### src/rtl/mult_term_sequencer_if.sv
// rtl/mult_term_sequencer_if.sv - control/accumulator-side bundle of the shift-add term sequencer.
interface mult_term_sequencer_if #(
   parameter int XW = 12,
   parameter int NB = 6,
   parameter int PW = 6
);
   logic          start;
   logic [XW-1:0] x;
   logic [NB-1:0] y;
   logic          pause;
   logic          busy;
   logic          done;
   logic          init_result;
   logic          ldresult;
   logic [XW-1:0] one_bit_mult_x;
   logic [PW-1:0] powercnt;

   // master is the sequencer itself; slave is the controller/accumulator side.
   modport master (
      input  start, x, y, pause,
      output busy, done, init_result, ldresult, one_bit_mult_x, powercnt
   );

   modport slave (
      output start, x, y, pause,
      input  busy, done, init_result, ldresult, one_bit_mult_x, powercnt
   );
endinterface

### src/rtl/mult_term_sequencer.sv
// rtl/mult_term_sequencer.sv - serialises x*y into one gated, power-of-two weighted term per cycle.
module mult_term_sequencer #(
   parameter int XW = 12,
   parameter int NB = 6,
   parameter int PW = 6
) (
   input  logic                  clk,
   input  logic                  rst,
   mult_term_sequencer_if.master bus
);
   localparam int IW = $clog2(NB + 1);
   localparam logic [IW-1:0] LAST_IDX = IW'(NB);

   if (PW < NB) begin : g_pw_check
      $error("mult_term_sequencer: PW must be >= NB");
   end

   typedef enum logic [1:0] {S_IDLE, S_INIT, S_TERM, S_DONE} state_t;

   state_t        r_state;
   logic [XW-1:0] r_x;
   logic [NB-1:0] r_y;
   logic [IW-1:0] r_idx;
   logic          r_busy;
   logic          r_done;
   logic          r_init;
   logic          r_ld;
   logic [XW-1:0] r_obx;
   logic [PW-1:0] r_pc;

   logic [XW-1:0] w_term;
   logic [PW-1:0] w_weight;

   // r_idx is the index of the next term to present, so it reaches NB once all terms are out.
   assign w_term   = r_y[r_idx] ? r_x : '0;
   assign w_weight = PW'(1) << r_idx;

   always_ff @(posedge clk or negedge rst) begin
      if (!rst) begin
         r_state <= S_IDLE;
         r_x     <= '0;
         r_y     <= '0;
         r_idx   <= '0;
         r_busy  <= 1'b0;
         r_done  <= 1'b0;
         r_init  <= 1'b0;
         r_ld    <= 1'b0;
         r_obx   <= '0;
         r_pc    <= '0;
      end else begin
         case (r_state)
            S_IDLE: begin
               if (bus.start) begin
                  r_x     <= bus.x;
                  r_y     <= bus.y;
                  r_idx   <= '0;
                  r_busy  <= 1'b1;
                  r_init  <= 1'b1;
                  r_state <= S_INIT;
               end
            end
            S_INIT: begin
               r_init  <= 1'b0;
               r_obx   <= w_term;
               r_pc    <= w_weight;
               r_ld    <= 1'b1;
               r_idx   <= r_idx + IW'(1);
               r_state <= S_TERM;
            end
            S_TERM: begin
               // A paused edge keeps the last term on the bus but withdraws ldresult.
               if (bus.pause) begin
                  r_ld <= 1'b0;
               end else if (r_idx == LAST_IDX) begin
                  r_ld    <= 1'b0;
                  r_done  <= 1'b1;
                  r_state <= S_DONE;
               end else begin
                  r_obx <= w_term;
                  r_pc  <= w_weight;
                  r_ld  <= 1'b1;
                  r_idx <= r_idx + IW'(1);
               end
            end
            S_DONE: begin
               r_done  <= 1'b0;
               r_busy  <= 1'b0;
               r_state <= S_IDLE;
            end
            default: r_state <= S_IDLE;
         endcase
      end
   end

   assign bus.busy           = r_busy;
   assign bus.done           = r_done;
   assign bus.init_result    = r_init;
   assign bus.ldresult       = r_ld;
   assign bus.one_bit_mult_x = r_obx;
   assign bus.powercnt       = r_pc;
endmodule

### src/flat_wrapper.sv
// flat-port wrapper written by rule: the top's interface ports become plain ports
module mult_term_sequencer_flat 
#(
   parameter int XW = 12,
   parameter int NB = 6,
   parameter int PW = 6
)
  (clk, rst, bus_start, bus_x, bus_y, bus_pause, bus_busy, bus_done, bus_init_result, bus_ldresult, bus_one_bit_mult_x, bus_powercnt);
  mult_term_sequencer_if #(.XW(XW), .NB(NB), .PW(PW)) bus_i ();
  input  logic clk;
  input  logic rst;
  input wire logic [$bits(bus_i.start)-1:0] bus_start;
  input wire logic [$bits(bus_i.x)-1:0] bus_x;
  input wire logic [$bits(bus_i.y)-1:0] bus_y;
  input wire logic [$bits(bus_i.pause)-1:0] bus_pause;
  output wire logic [$bits(bus_i.busy)-1:0] bus_busy;
  output wire logic [$bits(bus_i.done)-1:0] bus_done;
  output wire logic [$bits(bus_i.init_result)-1:0] bus_init_result;
  output wire logic [$bits(bus_i.ldresult)-1:0] bus_ldresult;
  output wire logic [$bits(bus_i.one_bit_mult_x)-1:0] bus_one_bit_mult_x;
  output wire logic [$bits(bus_i.powercnt)-1:0] bus_powercnt;
  assign bus_i.start = bus_start;
  assign bus_i.x = bus_x;
  assign bus_i.y = bus_y;
  assign bus_i.pause = bus_pause;
  assign bus_busy = bus_i.busy;
  assign bus_done = bus_i.done;
  assign bus_init_result = bus_i.init_result;
  assign bus_ldresult = bus_i.ldresult;
  assign bus_one_bit_mult_x = bus_i.one_bit_mult_x;
  assign bus_powercnt = bus_i.powercnt;
  mult_term_sequencer #(.XW(XW), .NB(NB), .PW(PW)) u_core (.clk(clk), .rst(rst), .bus(bus_i));
endmodule
### config.mk
export PLATFORM = ihp-sg13g2
export DESIGN_NAME = mult_term_sequencer_flat
export DESIGN_NICKNAME = d
export VERILOG_FILES = /design/src/rtl/mult_term_sequencer_if.sv /design/src/rtl/mult_term_sequencer.sv /design/src/flat_wrapper.sv
export SDC_FILE = /design/constraint.sdc
export NUM_CORES = 1
export LEC_CHECK = 0
export BUFFER_PORTS_ARGS = -buffer_cell sg13g2_buf_4
export CORE_MARGIN = 25
export CORE_UTILIZATION = 28
export CTS_CLUSTER_SIZE = 6
export DETAILED_ROUTE_END_ITERATION = 7
export PLACE_DENSITY = 0.51
export SETUP_SLACK_MARGIN = 0.02
export SLEW_MARGIN = 20
export SYNTH_ARGS = -nofsm -noshare
export SYNTH_HDL_FRONTEND = slang
export SYNTH_SLANG_ARGS = --single-unit
### constraint.sdc
create_clock -name clk -period 3 [get_ports clk]
set_clock_uncertainty 0.05 [all_clocks]
set_input_delay 0.3 -clock clk [delete_from_list [all_inputs] [get_ports clk]]
set_output_delay 0.3 -clock clk [all_outputs]
set_load 0.02 [all_outputs]
Yosys cells after proc, flatten, opt, wreduce, memory -nomap -nowiden
Cells that the tools add are included.
Storage, ports and cells
  memory bits (writable): 0
  logic and storage cells: 60
  flip-flop bits (word level): 45
  output and inout port bits: 22
  bits in read-only memories: 0
  latch bits: 0
  memories: 0
  bits of input ports: 22
Cells by class
  muxes and demuxes: 26
  shift-type cells: 1
  equality and inequality tests: 8
  multiply operators: 0
  bitwise logic cells: 0
  add/sub/neg operators: 1
  reduce and logical (&&, ||, !) cells: 13
  $lt $le $gt $ge: 1
  div/mod/pow operators: 0
Operator list (count)
  2-to-1 mux 12 bit: 3
  case mux 12 bit (2 select lines): 1
  2-to-1 mux 6 bit: 2
  case mux 6 bit (2 select lines): 1
  2-to-1 mux 3 bit: 3
  case mux 3 bit (3 select lines): 1
  AND reduction 3 bit: 3
  case mux 1 bit (2 select lines): 4
  case mux 2 bit (4 select lines): 1
  nonzero test 2 bit: 4
  2-to-1 mux 1 bit: 6
  2-to-1 mux 2 bit: 3
  inequality test 2 bit, second input constant: 3
  AND reduction 2 bit: 3
  << shifter 1 x 3 -> 6 bit, first input constant: 1
  == test 2 bit, second input constant: 2
  less-than comparator 3 x 4 -> 1 bit, second input constant: 1
  AND reduction 4 bit: 1
  adder 3 x 1 -> 3 bit, second input constant: 1
  binary-select mux 1 bit (select 3 bit): 1
  == test 3 bit, second input constant: 1
  nonzero test 3 bit: 1
  == test 2 x 1 -> 1 bit, second input constant: 1
  logical NOT 2 bit: 1
  inequality test 2 x 1 -> 1 bit, second input constant: 1

Logic depth before layout (Yosys ltp)
  word-level depth: 6
  mapped depth: 8
  gate-level depth less buffers: 4

Worst setup path before layout
OpenSTA, ideal clock, no wires.
  path kind: input-to-reg
  start point: input port bus_pause
  end point: register u_core.r_obx[10] (netlist: u_core.bus.one_bit_mult_x[10])
  data required time: 2.812 ns
  path buffers: 3
  setup time: 0.138 ns
  cell stages on the path: 7
  arrival time: 0.915 ns
  path slack: 1.897 ns
  path through: nor2_2 > nand3_1 > buf_4 > and2_1 > buf_8 > buf_16 > a221oi_1
On the way
  cells in the longest elaborated chain, start to end: 2
RTL lines
  from (decl): RTL line flat_wrapper.sv:15  | input wire logic [$bits(bus_i.pause)-1:0] bus_pause;
  inequality test 2 bit (no line)
  AND reduction 3 bit (no line)
  to (signal assigned): RTL line mult_term_sequencer.sv:64  | r_obx <= w_term;
  to (signal assigned): RTL line mult_term_sequencer.sv:79  | r_obx <= w_term;
  to (decl): RTL line mult_term_sequencer.sv:28  | logic [XW-1:0] r_obx;
Every way passes these cells.
A chain may end at the register's enable or synchronous reset.

Worst setup path in the final report
  start point: register u_core.r_state[0]
  end point: register u_core.r_obx[1] (netlist: u_core.bus.one_bit_mult_x[1])
On the way
  cells in the longest elaborated chain, start to end: 3
  elaborated cells between the ends (all ways): 7
  those cells by class: eq/ne (4); mux (1); reduce/logical (2)
RTL lines
  from (decl): RTL line mult_term_sequencer.sv:20  | state_t r_state;
  from (signal assigned): RTL line mult_term_sequencer.sv:40  | r_state <= S_IDLE;
  from (signal assigned): RTL line mult_term_sequencer.sv:59  | r_state <= S_INIT;
  from (signal assigned): RTL line mult_term_sequencer.sv:68  | r_state <= S_TERM;
  == test 2 bit or == test 2 x 1 -> 1 bit (tied branches): RTL line mult_term_sequencer.sv:51  | case (r_state)
  inequality test 2 bit (no line) or nonzero test 2 bit (tied branches)
  AND reduction 3 bit (no line)
Several ways; a longest one is shown, not always the timed one.

==> flow_metrics.tcl <==
set metrics [dict create \
    syn_avg_cell_area_um2 20.2 \
    dieWidth_um 166 \
    die_area_mm2 0.0276 \
    pwr-share-comb 0.336 \
    status "completed" \
    antenna_left 0 \
    worstSkewPairLatency_ns 0.23 \
    taps 0 \
    netSwitchingFraction 0.272 \
    cts-buffers-inserted 9 \
    layout_common_cells "buf_4 (52), dfrbpq_1 (45), inv_1 (24)" \
    yosysTopAreaCell "dfrbpq_1" \
    powerDensity_mw_per_mm2 530 \
    drt_iter0_drc 99 \
    max_slew_margin 0.871 \
    tns_ns 0 \
    grt_first_pass_wirelength_um 11400 \
    ctsHoldBuffers 0 \
    drt-pass1-iter-count 4 \
    synth_warnings 1 \
    cp-start-kind "flop" \
    slowest_stage "dfrbpq_1" \
    final_common_cell "buf_4" \
    route.detailed.drc 0 \
    fin_util 0.344 \
    core_area_mm2 0.0131 \
    grt_pass1_vias 1691 \
    setup_viol 0 \
    n_fill_cell 847 \
    ir_drop_mv 4.99 \
    synthTopCellsByArea "dfrbpq_1 (58%), mux2_1 (11%), a221oi_1 (5.0%)" \
    rows 30 \
    finalPower_uw 2380 \
    grtUsageTotal 0.0374 \
    hp-class "in -> async" \
    drv_fanout 0 \
    critPathLaunch "u_core.r_state[0]" \
    multi_input_area_mm2 0.00125 \
    cp.required_ns 3.03 \
    ys_seq_area_frac 0.584 \
    wirelength_um 7140 \
    diodes 0 \
    seqPwrFrac 0.561 \
    seqCellArea_mm2 0.00220 \
    leakage_uw 0.559 \
    setup_slack_ns 1.52 \
    report.final.slew_viol_count 0 \
    arrival_ns 1.51 \
    wl_per_cell_um 28.7 \
    crit_path_end_kind "flop" \
    place_ws_ns 1.54 \
    p_sw_uw 647 \
    synth_area_mm2 0.00377 \
    cts_resized 0 \
    worst_path_most_repeated_cell "buf_1" \
    syn_inst 187 \
    cp_max_fo 8 \
    vias 1498 \
    io-pin-count 44 \
    port-buffer-count 43 \
    area_growth_pct 19.2 \
    yosys.area.top_type_share 0.584 \
    clock_sinks 45 \
    pwr-share-clk 0.103 \
    tightest_slew_ns 0.325 \
    cpPeakStageDelay_ns 0.21 \
    clkTransAtPathRegs_ns 0.04 \
    globalRoute.totalOverflow 0 \
    maxCapViolations 0 \
    crit_type "reg -> reg" \
    dieHeight_um 166 \
    postCtsSetupRepairBufs 0 \
    gp_congestion 0.461 \
    nets 270 \
    cts_buffer_depth 2 \
    clockRootBuffer "buf_4" \
    synth-seq-cells 45 \
    synthDistinctLibCells 24 \
    stdcell_count 249 \
    p_int_uw 1730 \
    initial_core_util 0.289 \
    drive_gt1_frac 0.213 \
    path_cells "buf_1, nor2_2, nand3_1, buf_1, and2_1, buf_1, a221oi_1" \
    post_drt_via_cell_ratio 6.02 \
    finalHoldViolCount 0 \
    rsz0062_at_grt "false" \
    antenna_found_initial 0 \
    fmax_mhz 676 \
    hpwl_um 5560 \
    post-route-period-util 0.493 \
    h-tree-depth 3 \
    cts_tree "done" \
    r2r_start "u_core.r_state[0]" \
    dp_cells 237 \
    syn-num-nets 209 \
    grt_max_degree 9 \
    period_needed_ns 1.48 \
]
[cell usage after synthesis]
master	number
xnor2_1	1
nor3_1	8
a21o_1	1
nand3b_1	1
nor2b_1	4
a221oi_1	13
mux2_1	23
nand2b_1	2
a22oi_1	4
buf_4	3
buf_16	1
nor2_1	3
and2_1	4
buf_1	6
buf_8	2
buf_2	3
nor2_2	1
or3_1	1
inv_1	21
o21ai_1	11
nand3_1	2
a21oi_1	19
nand2_1	8
dfrbpq_1	45
[per-layer routing]
| layer | wire length, um | part of all wire | GRT usage |
|---|---|---|---|
| Metal5 | 31 | 0.0043 | 0 |
| Metal4 | 112 | 0.016 | 0 |
| Metal3 | 3030 | 0.42 | 0.0567 |
| Metal2 | 3960 | 0.56 | 0.0974 |
[stage by stage]
step	area [um^2]	hold slack (ns)
detailed placement	4350	0.233
global route	4500	0.175
finish	4500	0.208
CTS	4500	0.197
global placement	4350	0.235
floorplan	3770	0.215
[logic make-up after synthesis]
family                 count (synthesis)  synth area share
AO/OA/AOI/OAI                         48             0.137
flip-flops                            45             0.584
buffers and inverters                 36            0.0851
AND/OR/NAND/NOR                       34            0.0789
multiplexers                          23             0.111
XOR/XNOR                               1           0.00385
[critical path, delay by kind of cell (launching register included)]
| family | cells | cell delay (ns) |
|---|---|---|
| compound gates | 1 | 0.18 |
| simple gates | 3 | 0.41 |
| buf+inv | 3 | 0.49 |
| flops | 1 | 0.21 |
[path summary, 6_finish.rpt]
| kind | endpoint | slack, ns | cells past startpoint |
|---|---|---|---|
| worst max register to register | u_core.bus.one_bit_mult_x[1] | 1.52 | 7 |
| min in group clk | u_core.r_y[0] | 0.21 | 2 |
| worst max-delay path | u_core.bus.one_bit_mult_x[1] | 1.52 | 7 |
| worst min register to register | u_core.bus.one_bit_mult_x[8] | 0.24 | 2 |
| max in group asynchronous | u_core.bus.one_bit_mult_x[3] | 2.15 | 3 |
| worst min-delay path | u_core.bus.busy | 0.21 | 1 |
[state kept, by name (all words and copies together) (netlist names)]
name,cells
u_core.bus.ldresult,1
u_core.bus.busy,1
u_core.r_idx,3
u_core.r_state,2
u_core.bus.powercnt,6
u_core.bus.one_bit_mult_x,12
u_core.r_y,6
u_core.bus.init_result,1
u_core.r_x,12
u_core.bus.done,1
[power groups by stage]
stage | Clock [uW] | Sequential [uW] | Combinational, uW
floorplan | 0 | 1380 | 509
global placement | 0 | 1350 | 807
detailed placement | 0 | 1360 | 809
CTS | 253 | 1340 | 815
global route | 282 | 1370 | 899
finish | 244 | 1340 | 800
[area by class of cell]
type | count | area share
flip-flops and latches | 45 | 0.490
multi-input cells | 106 | 0.277
repair buffers | 65 | 0.174
clock buffers | 9 | 0.0291
inverters | 21 | 0.0254
clock inverters | 3 | 0.00363
Power figures use the tool's default switching activity.
